### config.mk
export PLATFORM = ihp-sg13g2
export DESIGN_NAME = uart_rx
export DESIGN_NICKNAME = d
export VERILOG_FILES = /design/src/rtl/uart_rx.sv
export SDC_FILE = /design/constraint.sdc
export NUM_CORES = 1
export LEC_CHECK = 0
export BUFFER_PORTS_ARGS = -buffer_cell sg13g2_buf_4
export CAP_MARGIN = 10
export CORE_MARGIN = 24
export CORE_UTILIZATION = 50
export DETAILED_ROUTE_END_ITERATION = 8
export GPL_TIMING_DRIVEN = 1
export PLACE_DENSITY = 0.7
export SLEW_MARGIN = 20
export SYNTH_ARGS = -nofsm -noshare
export SYNTH_HDL_FRONTEND = slang
export SYNTH_SLANG_ARGS = --single-unit
### constraint.sdc
create_clock -name CLK -period 1.91 [get_ports CLK]
set_clock_uncertainty 0.1 [all_clocks]
set_input_delay 0.2865 -clock CLK [delete_from_list [all_inputs] [get_ports CLK]]
set_output_delay 0.2865 -clock CLK [all_outputs]
set_load 0.01 [all_outputs]
### src/rtl/uart_rx.sv
// Oversampling UART receiver: synchronises RX_IN, majority-votes each bit at mid-bit,
// checks optional parity and the stop bit, and pulses exactly one result per frame.
module uart_rx #(
    parameter int unsigned DATA_WIDTH = 8,
    parameter int unsigned PRESCALE_W = 6
) (
    input  logic                  CLK,
    input  logic                  RST,
    input  logic                  RX_IN,
    input  logic [PRESCALE_W-1:0] PRESCALE,
    input  logic                  PAR_EN,
    input  logic                  PAR_TYP,
    output logic [DATA_WIDTH-1:0] P_DATA,
    output logic                  DATA_VALID,
    output logic                  PAR_ERR,
    output logic                  STOP_ERR
);

    localparam int unsigned CNT_W = (DATA_WIDTH > 1) ? $clog2(DATA_WIDTH) : 1;

    typedef enum logic [2:0] {
        IDLE,
        START,
        DATA,
        PARITY,
        STOP
    } state_t;

    state_t                  state;
    logic                    rx_meta;
    logic                    rx_s;
    logic [PRESCALE_W-1:0]   edge_cnt;
    logic [CNT_W-1:0]        bit_cnt;
    logic [PRESCALE_W-1:0]   p_lat;
    logic                    pen_lat;
    logic                    ptyp_lat;
    logic                    par_bad;
    logic [2:0]              smp;
    logic [DATA_WIDTH-1:0]   shreg;

    logic                    bit_end;
    logic [PRESCALE_W-1:0]   half;
    logic                    vote;
    logic                    par_exp;

    assign bit_end = (edge_cnt == p_lat - PRESCALE_W'(1));
    assign half    = p_lat >> 1;
    assign vote    = (smp[0] & smp[1]) | (smp[0] & smp[2]) | (smp[1] & smp[2]);
    assign par_exp = ptyp_lat ? ~^shreg : ^shreg;

    // Two-flop synchroniser; idle-high reset so no false start bit after reset
    always_ff @(posedge CLK or posedge RST) begin
        if (RST) begin
            rx_meta <= 1'b1;
            rx_s    <= 1'b1;
        end else begin
            rx_meta <= RX_IN;
            rx_s    <= rx_meta;
        end
    end

    always_ff @(posedge CLK or posedge RST) begin
        if (RST) begin
            state      <= IDLE;
            edge_cnt   <= '0;
            bit_cnt    <= '0;
            p_lat      <= '0;
            pen_lat    <= 1'b0;
            ptyp_lat   <= 1'b0;
            par_bad    <= 1'b0;
            smp        <= 3'b111;
            shreg      <= '0;
            P_DATA     <= '0;
            DATA_VALID <= 1'b0;
            PAR_ERR    <= 1'b0;
            STOP_ERR   <= 1'b0;
        end else begin
            DATA_VALID <= 1'b0;
            PAR_ERR    <= 1'b0;
            STOP_ERR   <= 1'b0;

            if (state != IDLE) begin
                edge_cnt <= bit_end ? '0 : edge_cnt + PRESCALE_W'(1);
                if (edge_cnt == half - PRESCALE_W'(1)) smp[0] <= rx_s;
                if (edge_cnt == half)                  smp[1] <= rx_s;
                if (edge_cnt == half + PRESCALE_W'(1)) smp[2] <= rx_s;
            end

            case (state)
                IDLE: begin
                    // The detection cycle is edge 0 of the start bit
                    if (!rx_s) begin
                        state    <= START;
                        edge_cnt <= PRESCALE_W'(1);
                        bit_cnt  <= '0;
                        p_lat    <= PRESCALE;
                        pen_lat  <= PAR_EN;
                        ptyp_lat <= PAR_TYP;
                        par_bad  <= 1'b0;
                    end
                end
                START: begin
                    if (bit_end) state <= vote ? IDLE : DATA;
                end
                DATA: begin
                    if (bit_end) begin
                        shreg <= {vote, shreg[DATA_WIDTH-1:1]};
                        if (bit_cnt == CNT_W'(DATA_WIDTH - 1)) begin
                            state <= pen_lat ? PARITY : STOP;
                        end else begin
                            bit_cnt <= bit_cnt + CNT_W'(1);
                        end
                    end
                end
                PARITY: begin
                    if (bit_end) begin
                        par_bad <= (vote != par_exp);
                        state   <= STOP;
                    end
                end
                STOP: begin
                    // Stop error outranks parity error; only a clean frame updates P_DATA
                    if (bit_end) begin
                        state <= IDLE;
                        if (!vote) begin
                            STOP_ERR <= 1'b1;
                        end else if (par_bad) begin
                            PAR_ERR <= 1'b1;
                        end else begin
                            DATA_VALID <= 1'b1;
                            P_DATA     <= shreg;
                        end
                    end
                end
                default: state <= IDLE;
            endcase
        end
    end

endmodule

==> results of run 1 <==
layer usage:
metal   global-route usage, %  wire (um)  up-vias
Metal4                      0        164        0
Metal5                      0          0        -
Metal1                      -          -      954
Metal3                   8.58       3340       42
Metal2                   12.0       3480      834
worst reg2reg max path, delay by kind of cell, from the launching register on:
kind	cells	stage delay, ns
buffers and inverters	4	0.65
AO/OA/AOI/OAI	1	0.11
AND/OR/NAND/NOR	2	0.33
flip-flops	1	0.25
multiplexers	1	0.19
flip-flops by register name, indices dropped and copies added (netlist names):
| signal | count |
|---|---|
| shreg | 8 |
| smp | 3 |
| par_bad | 1 |
| p_lat | 6 |
| rx_s | 1 |
| ptyp_lat | 1 |
| edge_cnt | 6 |
| STOP_ERR | 1 |
| state | 3 |
| rx_meta | 1 |
| pen_lat | 1 |
| P_DATA | 8 |
| bit_cnt | 3 |
| DATA_VALID | 1 |
| PAR_ERR | 1 |
final cells by class:
type                       count  area (um2)
fill                         463        3650
clock buffer                   9         131
clock inverter                 3        16.3
sequential                    45        2200
multi-input combinational    164        1970
timing repair buffer          45         483
inverter                      16        87.1
per-stage QoR:
step / power [mW] / cells / hold WS (ns) / setup slack (ns) / utilization [%]
after global routing: 3.25 / 282 / 0.0414 / 0.0423 / 57.3
after floorplan: 2.54 / 239 / 0.0836 / 0.345 / -
after detailed placement: 2.68 / 270 / 0.0845 / 0.176 / 55.5
final: 3.05 / 282 / 0.0707 / 0.172 / 57.3
after CTS: 3.06 / 282 / 0.0600 / 0.166 / 57.3
after global placement: 2.66 / 270 / 0.0844 / 0.238 / 55.5
cells by family (layout without fill, tap and decap cells):
| kind of cell | after synthesis | count (layout) | share of synthesized area [%] |
|---|---|---|---|
| xor gates and xnor gates | 25 | 25 | 8.12 |
| and+or+nand+nor | 70 | 70 | 14.7 |
| muxes | 30 | 30 | 12.2 |
| AOI/OAI and AO/OA | 39 | 39 | 9.01 |
| DFF | 45 | 45 | 49.3 |
| buffers and inverters | 30 | 73 | 6.66 |
cell usage in the layout (no fill, tap or decap), types with 2 or more instances in the layout:
master / Yosys / routed
nand3_1: 15 / 15
nand4_1: 4 / 4
nor4_1: 6 / 6
nand2_1: 10 / 10
nor2_1: 9 / 9
inv_1: 16 / 19
a221oi_1: 2 / 2
nor3_1: 11 / 11
buf_1: 5 / 22
mux2_1: 29 / 29
and2_1: 2 / 2
buf_4: 5 / 30
dfrbpq_1: 45 / 45
xor2_1: 9 / 9
o21ai_1: 22 / 22
a21oi_1: 2 / 2
buf_2: 1 / 2
a21o_1: 8 / 8
nor2b_1: 2 / 2
xnor2_1: 16 / 16
a22oi_1: 5 / 5
nand2b_1: 5 / 5
worst paths after layout:
path | cells past startpoint | slack [ns] | end
worst max-delay path | 8 | 0.17 | shreg[6]
worst min-delay path | 2 | 0.07 | rx_meta
worst max register to register | 8 | 0.17 | shreg[6]
worst min register to register | 0 | 0.10 | rx_s
max in group asynchronous | 4 | 1.00 | P_DATA[0]
min in group asynchronous | 2 | 0.24 | ptyp_lat
where the power goes:
part | switching, mW | internal (mW)
Sequential | 0.165 | 1.55
Clock | 0.200 | 0.178
Combinational | 0.513 | 0.447
==> impl_summary.md, run 1 <==
Routing
After detailed routing, the number of remaining DRC violations is 0. The remaining antenna violation count is 0. Using the TritonRoute via totals, the vias-per-cell ratio works out to 6.49.

For this block, the initial DRC count from the detailed router was 81. Summing over every cut layer, the via total after detailed routing is 1830. Wires add up to between 6 and 7 mm. Dividing the detail-routed wire length by the instance count gives 24.7 um.

The first-pass iteration count of the detailed router is 4.

Outcome
The flow ran to the end, and the final reports show no timing, DRC or antenna violations.

Placement
The post-placement cell area is 4740 um2. Input and output buffers added on the ports amount to 21. Detailed placement finished with a half-perimeter wire length of 5.43 mm. The final RePlAce weighted congestion is 0.456.

Floorplanning
Across the placement rows, the number of tap cells is 0. The core region area is 8530 um2. The full die area is 20300 um2. The floorplan has 24 rows.

The vertical die dimension is 143 um. The starting density of the core is 52.4%. The floorplan die width is 143 um. 22 I/O pins were placed.

Clock tree
The H-tree generated during clock tree synthesis spans 3 levels. The clock insertion delay at the later pin of the skew report is 0.23 ns. The number of gates resized after cts is 0. The library cell used as clock root buffer is buf_4. In this run the post-CTS setup repair buffer count came out at 0. Clock-pin slew was measured on the worst setup and hold paths at 0.05 ns.

The buffer levels on the longest clock path is 2. The hold-fix buffer count after cts is 0. The clock sink count is 45.

The TritonCTS clock tree is done. The total CTS buffers is 9.

Worst setup path
The kind of critical path is reg -> reg. The startpoint of the lowest-slack register-to-register path is p_lat[1]. In this run the worst path has a maximum fanout of 8. Traced cell by cell, the critical path runs through buf_1, inv_1, nor4_1, a221oi_1, buf_1, nor3_2, buf_2, mux2_1. The critical path's most frequent cell is buf_1. STA classifies the critical path startpoint as a register.

Data arrives at the worst endpoint at 1.75 ns. In this run the worst setup path begins at p_lat[1]. The largest single stage delay on the critical path is about 0.25 ns. The highest-delay cell along the critical path is dfrbpq_1. The category of the worst setup path capture point is a register. Together, buffers and inverters on the worst path number 4. Among cell families on the critical path, the largest total delay comes from buffers and inverters. The data required time at the worst endpoint is 1.93 ns.

Hold path
In this run the most critical hold path is launched from RX_IN. The class of the tightest hold or removal check is in -> reg.

STA
The peak clock frequency supported by timing is between 500 and 600 MHz. The fraction of the cycle the final worst path needs is 91.0%. The final-layout setup total negative slack is 0 ns. The slew at the pin with the worst max-slew slack is around 0.48 ns. The number of max-fanout violations in the final report is 0.

The worst path in the final design needs a cycle of 1.74 ns, including I/O delays and setup. The count of pins over their slew limit is 0. In this run the tightest slew margin relative to its limit is between 80% and 90%. The final count of negative-setup-slack endpoints is 0. Setup repair after global routing left no endpoint under its margin. The hold violation total from the final report is 0.

Yosys
The dominant register cell in the synthesized netlist is dfrbpq_1. The synthesized area per cell is between 15 and 20 um2. After synthesis, the cell types taking the most area are dfrbpq_1 (49%), mux2_1 (12%), xnor2_1 (5.2%), o21ai_1 (4.5%), nand3_1 (3.0%).

Synthesis produced a netlist with a net count of 250. In the synthesized netlist, the number of instances is 239. The register bit total from synthesis is between 40 and 50. The warning count from the yosys run is 1. The commonest cells after synthesis are dfrbpq_1 (45), mux2_1 (29), o21ai_1 (22).

The cell taking the most area after synthesis is dfrbpq_1. The top cell type's share of synthesized area is around 49%. The sequential area share after synthesis is 49.3%. After synthesis the cells add up to ~4500 um2. The netlist uses 31 different library cells.

In the post-synthesis netlist, the cell with the most instances is dfrbpq_1.

Flow run
The number of maximum-capacitance violations is 0.

Global routing
The first global-routing pass estimated 11.4 mm of wire. The via count of the first global-routing pass was 1896. The total routing resource utilization after global routing is 5.05%. After global routing the overflow that remains totals 0. The pin count of the biggest net entering global routing is 9. The number of antenna violations at the first check in global routing is 0.

Power
Power spread over the standard cell area amounts to 625 nW/um2. The leakage power total is 252 nW. VDD sags by at most 6.01 mV.

Final layout
0 antenna diodes ended up in the layout. The finished cells cover 4890 um2. From synthesis to final layout, the design area changed by 9.38%.

The fraction of layout cells with a size suffix above 1 is 13.1%. At the end of the flow, the number of nets in the layout was 292.
No activity file was read; power rests on OpenSTA's default activity.
==> run 2, diff against run 1 <==
--- a/config.mk
+++ b/config.mk
@@ -11,6 +11,7 @@
 export CORE_UTILIZATION = 50
 export DETAILED_ROUTE_END_ITERATION = 8
 export GPL_TIMING_DRIVEN = 1
+export HOLD_SLACK_MARGIN = 0.08
 export PLACE_DENSITY = 0.7
 export SLEW_MARGIN = 20
 export SYNTH_ARGS = -nofsm -noshare
==> constraint.sdc (replaced) <==
create_clock -name CLK -period 2.06 [get_ports CLK]
set_clock_uncertainty 0.1 [all_clocks]
set_input_delay 0.309 -clock CLK [delete_from_list [all_inputs] [get_ports CLK]]
set_output_delay 0.309 -clock CLK [all_outputs]
set_load 0.01 [all_outputs]
==> run 2 against run 1 <==
Global-route usage down 0.23 points. Critical path type unchanged. Combinational power decreased by 8.1%. Final cell count shrank 1.1%. Sequential power decreased by 8%.
==> impl_summary.md, run 2 (synthesized netlist as in run 1, its figures left out) <==
Outcome
The run finished with clean final reports.

STA
The count of pins over their slew limit is 0 (unchanged). The final-layout setup total negative slack is 0 ns (unchanged). The post-layout minimum cycle time is 1.92 ns (+0.185 ns). Setup repair after global routing left no endpoint under its margin. The number of max-fanout violations in the final report is 0 (unchanged). The peak clock frequency supported by timing was 520 MHz (-9.6%).

The hold violation total from the final report is 0 (unchanged). The final count of negative-setup-slack endpoints was 0 (unchanged). The slew at the pin with the worst max-slew slack came to 0.496 ns (+0.0171 ns). The fraction of the cycle the final worst path needs is 93.3% (+2.4 points). The tightest slew margin relative to the limit is 80.2% (-0.68 points).

Floorplanning
The core region area is 8530 um2 (unchanged). The floorplan die width is 143 um (unchanged). The vertical die dimension came to 143 um (unchanged). The number of well taps is 0 (unchanged).

The number of placement rows was 24 (unchanged). The starting density of the core was 52.4% (unchanged). The full die area is 20300 um2 (unchanged). The count of pins on the block boundary is 22 (unchanged).

Routing
The wire length per cell after detailed routing came to 23.8 um (-3.8%). The mean number of vias per cell was 6.27 (-3.4%). The total via count in the routed design is 1749 (-4.4%).

The first-pass iteration count of the detailed router is 4 (unchanged). The remaining antenna violation count is 0 (unchanged). The starting DRC count in detailed routing is 72 (-11%). The DRC violation count after routing came to 0 (unchanged). The total length of routed wires was 6.64 mm (-4.8%).

Final layout
The area taken by flip-flops and latches is 2200 um2 (unchanged). The layout overhead on the synthesized area is 9.14%. Leaving out fill and tap cells, the most frequent cells in the layout are dfrbpq_1 (45), buf_4 (30), mux2_1 (29). The library cell used most frequently in the layout, excluding fill and tap cells, is dfrbpq_1.

The final instance count without filler cells is 279 (-1.1%). The area of the multi-input gates is 1970 um2 (unchanged). The number of nets in the final layout is 289 (-1.0%).

The largest registers in the layout are P_DATA x8, shreg x8. The fraction of layout cells with a size suffix above 1 is 13.6% (+0.50 points). The number of diodes is 0 (unchanged). The count of fill cells added during filler insertion is 464 (+0.22%).

Power
The power density normalized to cell area is 577 nW/um2 (-7.6%). The worst ir drop on vdd is 6.07 mV (+0.89%). The leakage power total came to 253 nW (+0.48%).

Worst setup path
The path depth of the worst reg2reg path is 7 (-1). STA classifies the critical path endpoint as a register. The largest fanout on the critical path is 8 (unchanged). The data required time at the worst endpoint is 2.07 ns (+0.14 ns). The data arrival time of the critical path is 1.93 ns (+0.18 ns).

The kind of critical path is reg -> reg. The kind of start point of the critical path is a register.

Clock tree
The clock sink count is 45 (unchanged). The H-tree depth is 3 (unchanged). The clock-pin slew on the worst setup and hold paths came to 0.04 ns (about the same). The library cell used as clock root buffer is buf_4. The buffer levels on the longest clock path was 2 (unchanged). The clock insertion delay at the later pin of the skew report is 0.23 ns (about the same). The TritonCTS clock tree is done. The total setup buffers inserted after CTS is 0 (unchanged). The total CTS buffers is 9 (unchanged).

Placement
The number of input and output port buffers inserted is 21 (unchanged). The final RePlAce weighted congestion came to 0.452 (-0.94%). The count of placed standard cells including taps is 266 (-1.5%). The HPWL after detailed placement is 5.15 mm (-5.3%).

Global routing
The global-route wire length before repair is 10.8 mm (-5.1%). The pin count of the biggest net entering global routing came to 9 (unchanged). The via count of the first global-routing pass is 1842 (-2.8%). The number of antenna violations at the first check in global routing is 0 (unchanged). The total routing resource utilization after global routing was 4.82% (-0.23 points).

The global route total overflow is 0 (unchanged).

Hold path
The path class of the tightest hold or removal check is reg -> reg. The worst hold path cell count is 0 (-2).

Flow run
The number of maximum-capacitance violations is 0 (unchanged).
==> run 2: changes by cell type in the layout (fill, tap and decap cells not counted) <==
cell,before,now
buf_2,2,3
buf_1,22,17
dlygate4sd3_1,0,1
==> run 2: routing by layer <==
metal,track usage (%),up-vias,routed length [um]
Metal5,0,-,0
Metal4,0,0,67
Metal3,8.22,15,3210
Metal2,11.4,789,3370
Metal1,-,945,-
==> run 2: power breakdown <==
group,switching (mW),total (mW),internal [mW]
combinational,0.472,0.883,0.412
clock,0.185,0.350,0.165
sequential,0.145,1.58,1.44
total,0.802,2.82,2.01
==> run 2: final cells by class <==
type	count	area share [%]
Sequential cell	45	45.2
Multi-Input combinational cell	164	40.3
Timing Repair Buffer	42	9.67
Clock buffer	9	2.68
Inverter	16	1.79
Clock inverter	3	0.335
==> run 2: what timing repair did <==
item | CTS | global route
resized for setup | 0 | 0
endpoints found under the setup margin | 0 | 0
hold buffers | 0 | 1
hold endpoints to repair | 0 | 1
==> run 2: worst max-delay path, stage by stage (launching register included) <==
cell      delay (ns)
dfrbpq_1        0.22
buf_1           0.17
xor2_1          0.18
nor2_1          0.06
a221oi_1        0.43
o21ai_1         0.34
nor4_1          0.20
a21o_1          0.11
==> run 2: path summary, 6_finish.rpt <==
check | start | to | slack (ns)
hold / removal | rx_meta | rx_s | 0.1
min in group asynchronous | RST | bit_cnt[1] | 0.26
setup / recovery | p_lat[2] | edge_cnt[4] | 0.14
max in group asynchronous | RST | smp[1] | 1.11
hold reg to reg | rx_meta | rx_s | 0.1
setup reg to reg | p_lat[2] | edge_cnt[4] | 0.14
==> run 2: stage by stage <==
stage	total power [mW]	hold WS [ns]	cell area, um2	util (%)	setup WS (ns)
4_1_cts	2.82	0.0844	4860	57.0	0.151
3_5_place_dp	2.47	0.0860	4710	55.2	0.153
2_1_floorplan	2.36	0.0836	4470	-	0.495
6_report	2.82	0.0997	4880	57.1	0.137
3_3_place_gp	2.47	0.0852	4710	55.2	0.267
5_1_grt	2.98	0.113	4880	57.1	0.00814
==> run 3, diff against run 2 <==
--- a/config.mk
+++ b/config.mk
@@ -7,12 +7,14 @@
 export LEC_CHECK = 0
 export BUFFER_PORTS_ARGS = -buffer_cell sg13g2_buf_4
 export CAP_MARGIN = 10
+export CELL_PAD_IN_SITES_DETAIL_PLACEMENT = 1
+export CELL_PAD_IN_SITES_GLOBAL_PLACEMENT = 1
 export CORE_MARGIN = 24
 export CORE_UTILIZATION = 50
 export DETAILED_ROUTE_END_ITERATION = 8
 export GPL_TIMING_DRIVEN = 1
 export HOLD_SLACK_MARGIN = 0.08
-export PLACE_DENSITY = 0.7
+export PLACE_DENSITY_LB_ADDON = 0.1
 export SLEW_MARGIN = 20
 export SYNTH_ARGS = -nofsm -noshare
 export SYNTH_HDL_FRONTEND = slang
==> run 3 against run 2 <==
Register-to-register slack improved by 0.12 ns. Power grew 1.7%. Worst setup slack improved by 0.12 ns. Global-route usage rose by 0.72 points. Sequential share of layout area is essentially flat. Largest power group unchanged. Maximum frequency is 6.8% higher. Critical endpoint is now P_DATA[4]. Cell area is essentially flat. Via count increased by 4.1%. Highest routed layer unchanged. Sequential cell count is the same.
==> impl_summary.md, run 3 (synthesized netlist as in run 1, its figures left out) <==
Outcome
The flow ran to the end, and the final reports show no timing, DRC or antenna violations.

Final layout
Leaving out fill and tap cells, the most frequent cell in the layout is dfrbpq_1. In the layout the commonest cells are dfrbpq_1 (45), buf_4 (31), mux2_1 (29). The number of nets in the final layout came to 290 (+0.35%).

The fraction of layout cells with a size suffix above 1 is 13.2% (-0.41 points). The count of fill cells added during filler insertion is 546 (+18%). The number of diodes is 0 (unchanged).

In the final layout, the registers with the most flip-flops are P_DATA x8, shreg x8. The layout overhead on the synthesized area is 9.18% (about the same).

Clock tree
The tree is rooted in a buf_4. The total setup buffers inserted after CTS came to 0 (unchanged). The clock sink count came to 45 (unchanged).

TritonCTS built the clock tree. The clock-pin slew on the worst setup and hold paths is 0.05 ns (about the same). The clock insertion delay at the later pin of the skew report is 0.23 ns (about the same). The hold-fix buffer count after cts is 0 (unchanged).

The total CTS buffers is 9 (unchanged). The H-tree depth was 3 (unchanged). The buffer levels on the longest clock path is 2 (unchanged). The number of gates resized after cts is 0 (unchanged).

Worst setup path
The worst stage delay on the critical path is 0.28 ns (-0.15 ns). The data required time at the worst endpoint is 2.07 ns (about the same). For this design, the slowest cell found on the critical path is nand4_1. The critical path in this run is classified as reg -> reg. The data arrival time of the critical path is 1.81 ns (-0.12 ns).

Traced cell by cell, the critical path runs through or4_1, o21ai_1, nand4_1, nor4_2, buf_1, mux2_1. The largest fanout on the critical path is 8 (unchanged). The number of buffers and inverters on the critical path was 1 (unchanged). The top cell family by delay on the critical path is simple AND/OR/NAND/NOR gates. The worst setup path is captured at a register. STA classifies the critical path startpoint as a register.

Floorplanning
The floorplan die width was 143 um (unchanged). The vertical die dimension came to 143 um (unchanged). The number of well taps is 0 (unchanged). The core region area is 8530 um2 (unchanged).

The number of placement rows is 24 (unchanged). The starting density of the core is 52.4% (unchanged). The count of pins on the block boundary was 22 (unchanged).

The full die area was 20300 um2 (unchanged).

STA
The number of max-fanout violations in the final report is 0 (unchanged). The post-layout minimum cycle time is 1.80 ns (-0.122 ns). The peak clock frequency supported by timing is 555 MHz (+6.8%). The final count of negative-setup-slack endpoints is 0 (unchanged).

The hold violation total from the final report is 0 (unchanged). The smallest setup slack after layout is 0.260 ns (+0.122 ns). The slew at the pin with the worst max-slew slack is 0.414 ns (-0.0825 ns).

The tightest slew margin relative to the limit is 83.5% (+3.3 points). The count of pins over their slew limit is 0 (unchanged). The fraction of the cycle the final worst path needs is 87.4% (-5.9 points). The final-layout setup total negative slack is 0 ns (unchanged). Setup repair after global routing left no endpoint under its margin.

Routing
The starting DRC count in detailed routing is 67 (-6.9%). The DRC violation count after routing is 0 (unchanged). The remaining antenna violation count is 0 (unchanged).

The wire length per cell after detailed routing was 27.7 um (+16%). The total length of routed wires is 7.75 mm (+17%). The first-pass iteration count of the detailed router came to 4 (unchanged). The total via count in the routed design came to 1821 (+4.1%). The mean number of vias per cell is 6.50 (+3.7%).

Power
The power share of the combinational group is 31.9% (+0.5 points). The cell internal power dissipation was 2.02 mW (+0.15%). The sequential fraction of design power is 55.6% (-0.6 points). The fraction of power consumed by the clock network was 12.5% (about the same). The worst ir drop on vdd came to 5.18 mV (-15%).

The leakage power total came to 229 nW (-9.7%). The power density normalized to cell area is 587 nW/um2 (+1.7%). The switching power of the nets was 0.847 mW (+5.6%).

The fraction of power spent switching nets is 29.6% (+1.1 points).

Global routing
The number of antenna violations at the first check in global routing was 0 (unchanged). The global route total overflow is 0 (unchanged). The total routing resource utilization after global routing is 5.54% (+0.72 points). The via count of the first global-routing pass was 1994 (+8.3%).

The pin count of the biggest net entering global routing is 9 (unchanged). The global-route wire length before repair came to 12.5 mm (+16%).

Placement
The HPWL after detailed placement is 6.07 mm (+18%). The number of input and output port buffers inserted was 21 (unchanged). The worst slack after detailed placement is 0.269 ns (+0.116 ns).

The final RePlAce weighted congestion is 0.463 (+2.5%).

Hold path
The class of the tightest hold or removal check is reg -> reg.

Flow run
The number of maximum-capacitance violations is 0 (unchanged).
run 3: power by group through the flow:
| stage | clock (mW) | combinational (mW) | sequential (mW) |
|---|---|---|---|
| final | 0.359 | 0.913 | 1.59 |
| after global routing | 0.397 | 1.01 | 1.62 |
| after CTS | 0.369 | 0.909 | 1.60 |
| after detailed placement | 0 | 0.909 | 1.61 |
| after global placement | 0 | 0.877 | 1.61 |
| after floorplan | 0 | 0.824 | 1.53 |
run 3: path summary, 6_finish.rpt:
kind,slack [ns],depth (start not counted),to,from
worst min-delay path,0.1,0,rx_s,rx_meta
worst max register to register,0.26,6,P_DATA[4],p_lat[1]
min in group asynchronous,0.31,2,bit_cnt[0],RST
max in group asynchronous,1.11,4,smp[1],RST
worst max-delay path,0.26,6,P_DATA[4],p_lat[1]
worst min register to register,0.1,0,rx_s,rx_meta
run 3: routing by layer:
| layer | wire length [um] | track usage (%) | vias to the layer above |
|---|---|---|---|
| Metal1 | - | - | 951 |
| Metal4 | 117 | 0 | 0 |
| Metal3 | 3620 | 9.41 | 21 |
| Metal5 | 0 | 0 | - |
| Metal2 | 4010 | 13.1 | 849 |
run 3: layout make-up:
cell class                      instances  area [um2]  area share, %
Timing Repair Buffer                   43         474           9.71
Clock buffer                            9         131           2.68
Multi-Input combinational cell        164        1970           40.3
Sequential cell                        45        2200           45.2
Inverter                               16        87.1           1.79
Clock inverter                          3        16.3          0.335
run 3: stage by stage:
step                cells  instance area [um2]  utilization (%)  hold WS [ns]  power, mW
floorplan             239                 4470                -        0.0836       2.36
global placement      268                 4730             55.4        0.0844       2.48
detailed placement    268                 4730             55.4        0.0850       2.52
CTS                   280                 4880             57.2        0.0899       2.88
global route          280                 4880             57.2        0.0803       3.03
finish                280                 4880             57.2        0.0967       2.86
